==> src/rtl/ctrl_pipe_hazard.sv <==
//------------------------------------------------------------------------------
// Module   : ctrl_pipe_hazard
// Brief    : EX/MEM/WB control pipeline with branch resolution, load-use
//            hazard detection, stall/flush generation and EX forwarding selects.
// Revision : 1.0 - initial release
//------------------------------------------------------------------------------
`default_nettype none

module ctrl_pipe_hazard #(
    parameter int RA_W   = 5,
    parameter int ALUC_W = 3
) (
    input  logic              clk,
    input  logic              reset,
    input  logic              valid_d,
    input  logic              reg_write_d,
    input  logic              mem_write_d,
    input  logic [1:0]        result_src_d,
    input  logic              alu_src_d,
    input  logic [ALUC_W-1:0] alu_control_d,
    input  logic              branch_d,
    input  logic              branch_neg_d,
    input  logic              jump_d,
    input  logic              jalr_d,
    input  logic [RA_W-1:0]   rs1_d,
    input  logic [RA_W-1:0]   rs2_d,
    input  logic [RA_W-1:0]   rd_d,
    input  logic              zero_e,
    output logic              alu_src_e,
    output logic [ALUC_W-1:0] alu_control_e,
    output logic              mem_write_m,
    output logic [1:0]        result_src_w,
    output logic              reg_write_w,
    output logic [RA_W-1:0]   rd_e,
    output logic [RA_W-1:0]   rd_m,
    output logic [RA_W-1:0]   rd_w,
    output logic [1:0]        pcsrc_e,
    output logic              stall_f,
    output logic              stall_d,
    output logic              flush_d,
    output logic              flush_e,
    output logic [1:0]        forward_a_e,
    output logic [1:0]        forward_b_e
);

    localparam logic [1:0] c_RES_LOAD = 2'b01;
    localparam logic [1:0] c_FWD_NONE = 2'b00;
    localparam logic [1:0] c_FWD_WB   = 2'b01;
    localparam logic [1:0] c_FWD_MEM  = 2'b10;
    localparam logic [1:0] c_PC_PLUS4 = 2'b00;
    localparam logic [1:0] c_PC_IMM   = 2'b01;
    localparam logic [1:0] c_PC_ALU   = 2'b10;

    // EX stage
    logic              r_valid_e;
    logic              r_reg_write_e;
    logic              r_mem_write_e;
    logic [1:0]        r_result_src_e;
    logic              r_alu_src_e;
    logic [ALUC_W-1:0] r_alu_control_e;
    logic              r_branch_e;
    logic              r_branch_neg_e;
    logic              r_jump_e;
    logic              r_jalr_e;
    logic [RA_W-1:0]   r_rs1_e;
    logic [RA_W-1:0]   r_rs2_e;
    logic [RA_W-1:0]   r_rd_e;

    // MEM stage
    logic              r_reg_write_m;
    logic              r_mem_write_m;
    logic [1:0]        r_result_src_m;
    logic [RA_W-1:0]   r_rd_m;

    // WB stage
    logic              r_reg_write_w;
    logic [1:0]        r_result_src_w;
    logic [RA_W-1:0]   r_rd_w;

    logic              w_taken_e;
    logic              w_lw_stall;
    logic              w_flush_e;
    logic              w_load_e;
    logic [1:0]        w_pcsrc_e;
    logic [1:0]        w_fwd_a;
    logic [1:0]        w_fwd_b;

    assign w_taken_e  = r_valid_e & (r_jump_e | r_jalr_e |
                                     (r_branch_e & (zero_e ^ r_branch_neg_e)));
    assign w_lw_stall = r_valid_e & (r_result_src_e == c_RES_LOAD) &
                        (r_rd_e != '0) & valid_d &
                        ((rs1_d == r_rd_e) | (rs2_d == r_rd_e));
    assign w_flush_e  = w_lw_stall | w_taken_e;
    // A bubble enters EX either because D holds no instruction or because
    // the ID/EX register is being flushed; all E controls clear together.
    assign w_load_e   = valid_d & ~w_flush_e;

    always_comb begin
        w_pcsrc_e = c_PC_PLUS4;
        if (r_jalr_e) begin
            w_pcsrc_e = c_PC_ALU;
        end else if (w_taken_e) begin
            w_pcsrc_e = c_PC_IMM;
        end
    end

    // MEM result is younger than WB, so it takes priority.
    always_comb begin
        w_fwd_a = c_FWD_NONE;
        w_fwd_b = c_FWD_NONE;
        if (r_reg_write_m && (r_rd_m != '0) && (r_rd_m == r_rs1_e)) begin
            w_fwd_a = c_FWD_MEM;
        end else if (r_reg_write_w && (r_rd_w != '0) && (r_rd_w == r_rs1_e)) begin
            w_fwd_a = c_FWD_WB;
        end
        if (r_reg_write_m && (r_rd_m != '0) && (r_rd_m == r_rs2_e)) begin
            w_fwd_b = c_FWD_MEM;
        end else if (r_reg_write_w && (r_rd_w != '0) && (r_rd_w == r_rs2_e)) begin
            w_fwd_b = c_FWD_WB;
        end
    end

    always_ff @(posedge clk) begin
        if (reset || !w_load_e) begin
            r_valid_e       <= 1'b0;
            r_reg_write_e   <= 1'b0;
            r_mem_write_e   <= 1'b0;
            r_result_src_e  <= '0;
            r_alu_src_e     <= 1'b0;
            r_alu_control_e <= '0;
            r_branch_e      <= 1'b0;
            r_branch_neg_e  <= 1'b0;
            r_jump_e        <= 1'b0;
            r_jalr_e        <= 1'b0;
            r_rs1_e         <= '0;
            r_rs2_e         <= '0;
            r_rd_e          <= '0;
        end else begin
            r_valid_e       <= 1'b1;
            r_reg_write_e   <= reg_write_d;
            r_mem_write_e   <= mem_write_d;
            r_result_src_e  <= result_src_d;
            r_alu_src_e     <= alu_src_d;
            r_alu_control_e <= alu_control_d;
            r_branch_e      <= branch_d;
            r_branch_neg_e  <= branch_neg_d;
            r_jump_e        <= jump_d;
            r_jalr_e        <= jalr_d;
            r_rs1_e         <= rs1_d;
            r_rs2_e         <= rs2_d;
            r_rd_e          <= rd_d;
        end
    end

    always_ff @(posedge clk) begin
        if (reset) begin
            r_reg_write_m  <= 1'b0;
            r_mem_write_m  <= 1'b0;
            r_result_src_m <= '0;
            r_rd_m         <= '0;
            r_reg_write_w  <= 1'b0;
            r_result_src_w <= '0;
            r_rd_w         <= '0;
        end else begin
            r_reg_write_m  <= r_reg_write_e;
            r_mem_write_m  <= r_mem_write_e;
            r_result_src_m <= r_result_src_e;
            r_rd_m         <= r_rd_e;
            r_reg_write_w  <= r_reg_write_m;
            r_result_src_w <= r_result_src_m;
            r_rd_w         <= r_rd_m;
        end
    end

    assign alu_src_e     = r_alu_src_e;
    assign alu_control_e = r_alu_control_e;
    assign mem_write_m   = r_mem_write_m;
    assign result_src_w  = r_result_src_w;
    assign reg_write_w   = r_reg_write_w;
    assign rd_e          = r_rd_e;
    assign rd_m          = r_rd_m;
    assign rd_w          = r_rd_w;
    assign pcsrc_e       = w_pcsrc_e;
    // A redirect discards the dependent instruction, so it overrides the stall.
    assign stall_f       = w_lw_stall & ~w_taken_e;
    assign stall_d       = w_lw_stall & ~w_taken_e;
    assign flush_d       = w_taken_e;
    assign flush_e       = w_flush_e;
    assign forward_a_e   = w_fwd_a;
    assign forward_b_e   = w_fwd_b;

endmodule

`default_nettype wire

==> config.mk <==
export PLATFORM = asap7
export DESIGN_NAME = ctrl_pipe_hazard
export DESIGN_NICKNAME = d
export VERILOG_FILES = /design/src/rtl/ctrl_pipe_hazard.sv
export SDC_FILE = /design/constraint.sdc
export NUM_CORES = 1
export LEC_CHECK = 0
export BUFFER_PORTS_ARGS = -buffer_cell BUFx2_ASAP7_75t_R
export CAP_MARGIN = 20
export CORE_MARGIN = 2
export CORE_UTILIZATION = 56
export CORNER = BC
export CTS_BUF_LIST = BUFx16f_ASAP7_75t_R
export DETAILED_ROUTE_END_ITERATION = 8
export PLACE_DENSITY = 0.86
export SYNTH_ARGS = -nofsm -noshare
export SYNTH_HDL_FRONTEND = slang
export SYNTH_SLANG_ARGS = --single-unit
export TNS_END_PERCENT = 20
==> constraint.sdc <==
# times in ps, capacitances in fF
create_clock -name clk -period 520 [get_ports clk]
set_input_delay 52 -clock clk [delete_from_list [all_inputs] [get_ports clk]]
set_output_delay 52 -clock clk [all_outputs]
set_load 10 [all_outputs]
Yosys cells after proc, flatten, opt, wreduce, memory -nomap -nowiden
Index checks and enable logic that the tools add are counted.

Bits in registers: 45. Bits in latches: 0. RAM bits: 0. Memory bits (read-only): 0. Input bits: 31. Logic and storage cells: 60. Memories kept: 0.

$add $sub $neg: 0. Multipliers: 0. Divide/modulo/power cells: 0. Order comparisons: 0. Equal/unequal tests: 7. Shifts and indexed selects: 0. Muxes and demuxes: 7. Bitwise gates (word level): 15. Reductions and logical operators: 11.

Operators with widths (number): equality test 5 bit (6); nonzero test 5 bit (3); bitwise AND 1 bit (8); logical AND 1 bit (6); 2-to-1 mux 2 bit (3); 2-to-1 mux 1 bit (4); OR 1 bit (4); equality test 2 x 1 -> 1 bit (second input constant) (1); NOT 1 bit (2); zero test 1 bit (1); logical OR 1 bit (1); bitwise XOR 1 bit (1).

Depth between registers and ports, before layout
Gate-level depths: netlist of run 1.

Depth in word-level cells: 11. Mapped depth: 6. Depth with buffers taken out: 5.

Least setup slack after synthesis of run 1
OpenSTA, ideal clock, no wires.

Kind: reg-to-output. Start: register r_rd_e[4] (netlist: rd_e[4]). End: output port stall_f. Data arrival time: 215.1 ps. Data required time: 468.0 ps. Slack: 252.9 ps. Cell stages (with the launch flop): 7. Path through: DFFHQNx1 -> XNOR2x2 -> OR5x1 -> AO21x2 -> BUFx6f -> NOR2x1 -> BUFx2.

Word-level cells in the longest chain between the ends: 5. Elaborated cells between the ends (all ways): 8. Those cells by class: eq/ne (2); bitwise (5); reduce/logical (1).

RTL lines: start, declared (line 67) `logic [RA_W-1:0] r_rd_e;`; start signal, assigned (line 151) `r_rd_e <= rd_d;`; nonzero test 5 bit (line 91) `(r_rd_e != '0) & valid_d &`; bitwise AND 1 bit (line 90) `assign w_lw_stall = r_valid_e & (r_result_src_e == c_RES_LOAD) &`; bitwise AND 1 bit (line 91); bitwise AND 1 bit (*) (line 91); bitwise AND 1 bit (*); end, declared (line 38) `output logic stall_f,`.

Every way passes the cells marked *; elsewhere a longest branch is shown, timed or not.

Worst setup path in the final report of run 1
Start: register r_rd_e[4] (netlist: rd_e[4]). End: output port stall_d.

Word-level cells in the longest chain between the ends: 5. Elaborated cells between the ends (all ways): 8. Those cells by class: eq/ne (2); bitwise (5); reduce/logical (1).

RTL lines: nonzero test 5 bit (line 91); bitwise AND 1 bit (line 90); bitwise AND 1 bit (line 91); bitwise AND 1 bit (*) (line 91); bitwise AND 1 bit (*) (line 186) `assign stall_d = w_lw_stall & ~w_taken_e;`; end, declared (line 39) `output logic stall_d,`.

Marks and branches as above.

==> results of run 1 <==
## layout by cell type, fill, tap and decap left out
| master | instances |
|---|---|
| INVx1 | 27 |
| INVx5 | 1 |
| AND2x2 | 3 |
| DFFHQNx1 | 45 |
| AO21x2 | 1 |
| AND3x1 | 1 |
| AND3x2 | 1 |
| OA211x2 | 1 |
| INVx2 | 3 |
| XOR2x2 | 9 |
| AND4x1 | 2 |
| AND5x1 | 3 |
| OR3x1 | 1 |
| NAND2x1 | 2 |
| BUFx2 | 63 |
| NOR3x1 | 1 |
| NOR2x1 | 20 |
| BUFx16f | 5 |
| OR5x1 | 5 |
| AND4x2 | 27 |
| XNOR2x2 | 22 |
| OR2x2 | 1 |
| AOI21x1 | 1 |
## cells in the mapped netlist, drive strengths merged (2+ instances only)
cell type | n | share of area
AND4 | 29 | 0.12
NOR2 | 20 | 0.063
XOR2 | 9 | 0.052
XNOR2 | 22 | 0.13
NAND2 | 2 | 0.0063
DFFHQN | 45 | 0.47
AND3 | 2 | 0.0068
AND5 | 3 | 0.013
BUF | 12 | 0.039
OR5 | 5 | 0.021
INV | 28 | 0.045
AND2 | 3 | 0.0095
## cell type report
type / instances / area, um2 / share of cell area
clock inverter: 3 / 0.219 / 0.00633
inverter: 28 / 1.24 / 0.0359
multi-input combinational: 101 / 12.3 / 0.356
clock buffer: 5 / 1.60 / 0.0464
tap: 50 / 1.46 / 0.0422
sequential: 45 / 13.1 / 0.380
timing repair buffer: 63 / 4.59 / 0.133
## worst max path at each step
stage | from | end | slack (ps) | cells after the start
floorplan | rd_e[4] | stall_f | 253 | 6
global placement | rs2_d[4] | stall_d | 254 | 6
detailed placement | rs2_d[4] | stall_f | 251 | 6
CTS | rd_e[4] | stall_f | 223 | 5
global route | rd_e[4] | stall_d | 216 | 5
finish | rd_e[4] | stall_d | 220 | 5
## per-layer routing
layer / share of wire / vias up / track usage
M1: - / 723 / -
M2: 0.34 / 894 / 0.0953
M3: 0.46 / 128 / 0.106
M4: 0.15 / 34 / 0.0470
M5: 0.047 / 0 / 0.0198
M6: 0 / 0 / 0
M7: 0 / - / 0
## critical path: stages, from the launching register on
cell and delay (ps):
DFFHQNx1 52, XNOR2x2 30, OR5x1 34, AO21x2 44, NOR2x1 18, BUFx2 30
## registers in the layout (all words and copies together), names as in the netlist, 2 cells and up
register,flops
r_result_src_m,2
rd_w,5
rd_m,5
r_result_src_e,2
alu_control_e,3
r_rs2_e,5
r_rs1_e,5
rd_e,5
result_src_w,2
## stage by stage
step / area [um2] / util
floorplan: 27.8 / -
finish: 34.5 / 0.735
detailed placement: 32.7 / 0.696
global placement: 32.7 / 0.696
global route: 34.5 / 0.735
CTS: 34.5 / 0.735
## where the power goes
part	total, W	switching [W]	internal [W]	leakage [nW]
Clock	0.000142	0.0000521	0.0000902	1.78
Sequential	0.000141	0.00000434	0.000136	7.35
Combinational	0.0000415	0.0000199	0.0000216	13.0
## kinds of logic (layout without fill, tap and decap cells)
| kind of cell | Yosys count | in the layout | synth area share |
|---|---|---|---|
| xor+xnor | 31 | 31 | 0.179 |
| simple gates | 67 | 67 | 0.252 |
| flops | 45 | 45 | 0.473 |
| compound gates | 3 | 3 | 0.0121 |
| buf+inv | 40 | 99 | 0.0840 |
==> flow_summary.toml, run 1 <==
[clocking]
holdBufCountCts = 0
cts_tree = "built"
clockBufferDepth = 2
clkTransAtPathRegs_ps = 9
numCtsBuffers = 5
clock_sinks = 45
postCtsSetupBuffers = 0
clock-root-buffer = "BUFx16f"
cts_resized = 0
h-tree-depth = 2
clk_latency_ps = 32

[sta]
hold_viol = 0
fin_tns_setup_ps = 0
grt_setup_unrepaired = "false"
setup_viol = 0
fin_hold_ws_ps = 30.6
tightest_slew_ps = 141
fmax_mhz = 3330
maxSlewHeadroom = 0.559
fin_ws_ps = 220
maxSlewViolCount = 0
fin_skew_ps = 1.88
fin_crit_sh = 0.577
fin_crit_ps = 300

[synthesis]
netlist_area_um2 = 27.8
synth_seq_cells = 45
synthCells = 186
yosysWarningCount = 1
async_flop_share = 0
yosys_most_used_dff = "DFFHQNx1"
syn_nets = 217
ys_seq_area_frac = 0.473
synth.distinct_cells = 22
postSynthAreaPerCell_um2 = 0.149

[route]
first_pass_iters = 4
wl_m4_um = 82
routedWlPerCell_um = 1.82
drt-initial-drc-count = 19
m2_length_um = 180
drc = 0
m3_length_um = 249
vias_per_cell = 6.03
drtAntennaViolNets = 0
routed_wl_um = 536
vias = 1779

[worst_hold_path]
worstHoldPathCells = 2
min_path_type = "in2reg"
hold_end = "r_mem_write_e"
hold_start = "mem_write_d"

[floorplanning]
boundaryPins = 64
dieArea_um2 = 122
start_util = 0.590
coreArea_um2 = 47.0
fp.dieH_um = 11.0
die_width_um = 11.0
rows = 25

[global_routing]
grt_pass1_wl_um = 840
grt_pass1_vias = 1693
grt_max_degree = 31
grt_usage = 0.0544
grt_overflow_total = 0

[worst_setup_path]
worstPathArrival_ps = 248
timing.setup.critical_path_class = "reg2out"
reg2reg_slack_ps = 322
endpoint_kind = "output port"
cp-start-kind = "flop"
cp_max_fo = 30
r2r-start = "rd_e[4]"
timing.rr.end = "rd_e[1]"
required_ps = 468
r2r_cells = 4

[place]
io_buffers = 63
gp_congestion = 0.530
dp_slack_ps = 251
dp_cells = 287
dp_hpwl_um = 422

[outcome]
status = "completed"

[cells_and_area]
drive_above_1_share = 0.559
synthToLayoutAreaGrowth_pct = 24.4
final_nets = 275
layout.cells.non_filler = 295
n_antenna_cell = 0
fillCellCount = 245

[power_and_ir_drop]
p_leak_nw = 22.1
ir_drop_mv = 2.64
p_total_w = 0.000325
pwr_density_cell_nw_per_um2 = 9400

[flow_run]
maxCapViolCount = 0
No activity file was read; power rests on OpenSTA's default activity.
==> inputs of run 2 (changes only) <==
- ABC_AREA: unset -> 1
- CORE_UTILIZATION: 56 -> 53
- PLACE_DENSITY: 0.86 -> 0.81
- clock period: 520 -> 300 ps (I/O delays scaled with it)
==> run 2 against run 1 <==
  * Register-to-register slack worse by 250 ps
  * Wire length decreased by 7.8%
  * Via count decreased by 7.3%
  * Count of clock-buffer cells in the layout stayed put
  * Setup slack got worse by 150 ps
  * Clock skew grew 0.30 ps
  * Area after synthesis is 9.4% higher
  * Highest routed layer unchanged
==> flow_summary.toml, run 2 <==
[sta]
tightest_slew_ps = 66.0
grt_setup_unrepaired = "false"
maxSlewHeadroom = 0.794
maxSlewViolCount = 0
fin_crit_sh = 0.775
fin_hold_ws_ps = 10.7
fmax_mhz = 4300
fin_ws_ps = 67.5
fin_skew_ps = 2.18
fin_tns_setup_ps = 0
fin_crit_ps = 233
setup_viol = 0
hold_viol = 0

[worst_setup_path]
r2r-start = "rd_e[2]"
required_ps = 270
timing.rr.end = "rd_e[3]"
r2r_cells = 7
cp-start-kind = "flop"
endpoint_kind = "output port"
timing.setup.critical_path_class = "reg2out"
cp_max_fo = 6
worstPathArrival_ps = 203
reg2reg_slack_ps = 71

[synthesis]
synthCells = 220
synth.top_cells.by_area = "DFFHQNx1 43%, NOR2x1 10%, NOR2x2 9.1%, XOR2x2 7.9%, INVx1 7.8%"
postSynthAreaPerCell_um2 = 0.138
netlist_top_cells_count = "54 x INVx1, 45 x DFFHQNx1, 35 x NOR2x1"
async_flop_share = 0
yosysWarningCount = 1
syn_nets = 251
synth_seq_cells = 45
synth.distinct_cells = 27
ys_seq_area_frac = 0.432
synth.most_common_cell = "INVx1"
netlist.area_leader.share = 0.432
yosys.area.top_type = "DFFHQNx1"
netlist_area_um2 = 30.4
yosys_most_used_dff = "DFFHQNx1"

[global_routing]
grt_max_degree = 19
grt_overflow_total = 0
grt_pass1_vias = 1734
grt_pass1_wl_um = 807
grt_usage = 0.0467

[power_and_ir_drop]
ir_drop_mv = 5.41
pwr_density_cell_nw_per_um2 = 15200
p_leak_nw = 22.6

[place]
gp_congestion = 0.523
io_buffers = 63
place_area_um2 = 35.7
dp_slack_ps = 75.9
dp_cells = 331
dp_hpwl_um = 435

[worst_hold_path]
worstHoldPathCells = 3
hold_start = "rd_d[4]"
min_path_type = "in2reg"
hold_end = "rd_e[4]"

[clocking]
clk_latency_ps = 32
cts_tree = "built"
postCtsSetupBuffers = 0
numCtsBuffers = 5
clkTransAtPathRegs_ps = 9
clock_sinks = 45
holdBufCountCts = 0
h-tree-depth = 2
clock-root-buffer = "BUFx16f"
cts_resized = 0
clockBufferDepth = 2

[floorplanning]
die_width_um = 11.6
rows = 27
boundaryPins = 64
coreArea_um2 = 54.7
start_util = 0.555
fp.dieH_um = 11.6
dieArea_um2 = 134

[cells_and_area]
synthToLayoutAreaGrowth_pct = 23.1
mostFrequentLayoutCell = "BUFx2"
drive_above_1_share = 0.440
n_antenna_cell = 0
final_nets = 315
final_cell_mix = "63 x BUFx2, 54 x INVx1, 45 x DFFHQNx1, 35 x NOR2x1, 19 x NOR2x2"
layout.cells.non_filler = 338
postLayoutCellArea_um2 = 37.4

[route]
drc = 0
vias_per_cell = 4.88
routed_wl_um = 494
first_pass_iters = 2
drt-initial-drc-count = 10
routedWlPerCell_um = 1.46
vias = 1650
drtAntennaViolNets = 0

[outcome]
status = "completed"

[flow_run]
maxCapViolCount = 0
==> run 2: changes by cell type after synthesis, sizes merged, moves of 4 or more <==
cell	change
XNOR2	-11
NOR2	+34
XOR2	+8
OR5	-4
BUF	-4
AND4	-26
INV	+28
==> run 2: routing by layer <==
layer	track usage	wire, um	part of all wire	up-vias
M1	-	-	-	749
M2	0.0807	167	0.34	777
M3	0.0944	231	0.47	90
M4	0.0304	59	0.12	34
M5	0.0237	36	0.073	0
M6	0	0	0	0
M7	0	0	0	-
==> run 2: logic make-up (layout without fill, tap and decap cells) <==
kind of cell              Yosys count  after routing  share of synthesized area
and+or+nand+nor                    77             77                      0.277
buffers and inverters              64            128                      0.119
xor gates and xnor gates           28             28                      0.149
DFF                                45             45                      0.432
AOI/OAI and AO/OA                   6              6                     0.0230
==> run 2: how the worst max path moves through the flow <==
stage	startpoint	end	slack, ps	cells past startpoint
floorplan	r_branch_neg_e	stall_f	51	6
global placement	rd_e[2]	rd_e[4]	78	7
detailed placement	rd_e[2]	r_jump_e	76	7
CTS	rd_e[2]	stall_f	66	6
global route	rd_e[2]	stall_f	60	7
finish	rd_e[2]	stall_f	67	6
==> run 2: critical path: stages, from the launching register on <==
cell,delay (ps)
DFFHQNx1,54
XOR2x1,27
NAND3x1,15
NOR2x1,10
OAI21x1,20
NOR2x1,13
BUFx2,27
==> run 2: per-stage QoR <==
step,power [W],utilization
floorplan,0.000318,-
global placement,0.000333,0.652
detailed placement,0.000334,0.652
CTS,0.000571,0.683
global route,0.000580,0.683
finish,0.000568,0.683
==> run 2: layout make-up <==
type | count | area, um2
Sequential cell | 45 | 13.1
Clock buffer | 5 | 1.60
Fill cell | 313 | 17.3
Tap cell | 54 | 1.57
Inverter | 56 | 2.49
Timing Repair Buffer | 65 | 4.83
Multi-Input combinational cell | 111 | 13.6
Clock inverter | 2 | 0.131
==> run 2: power breakdown <==
group	switching (W)	total (W)	leakage, nW	internal (W)
clock	0.0000861	0.000241	1.71	0.000154
combinational	0.0000462	0.0000837	13.5	0.0000375
sequential	0.00000767	0.000244	7.35	0.000237
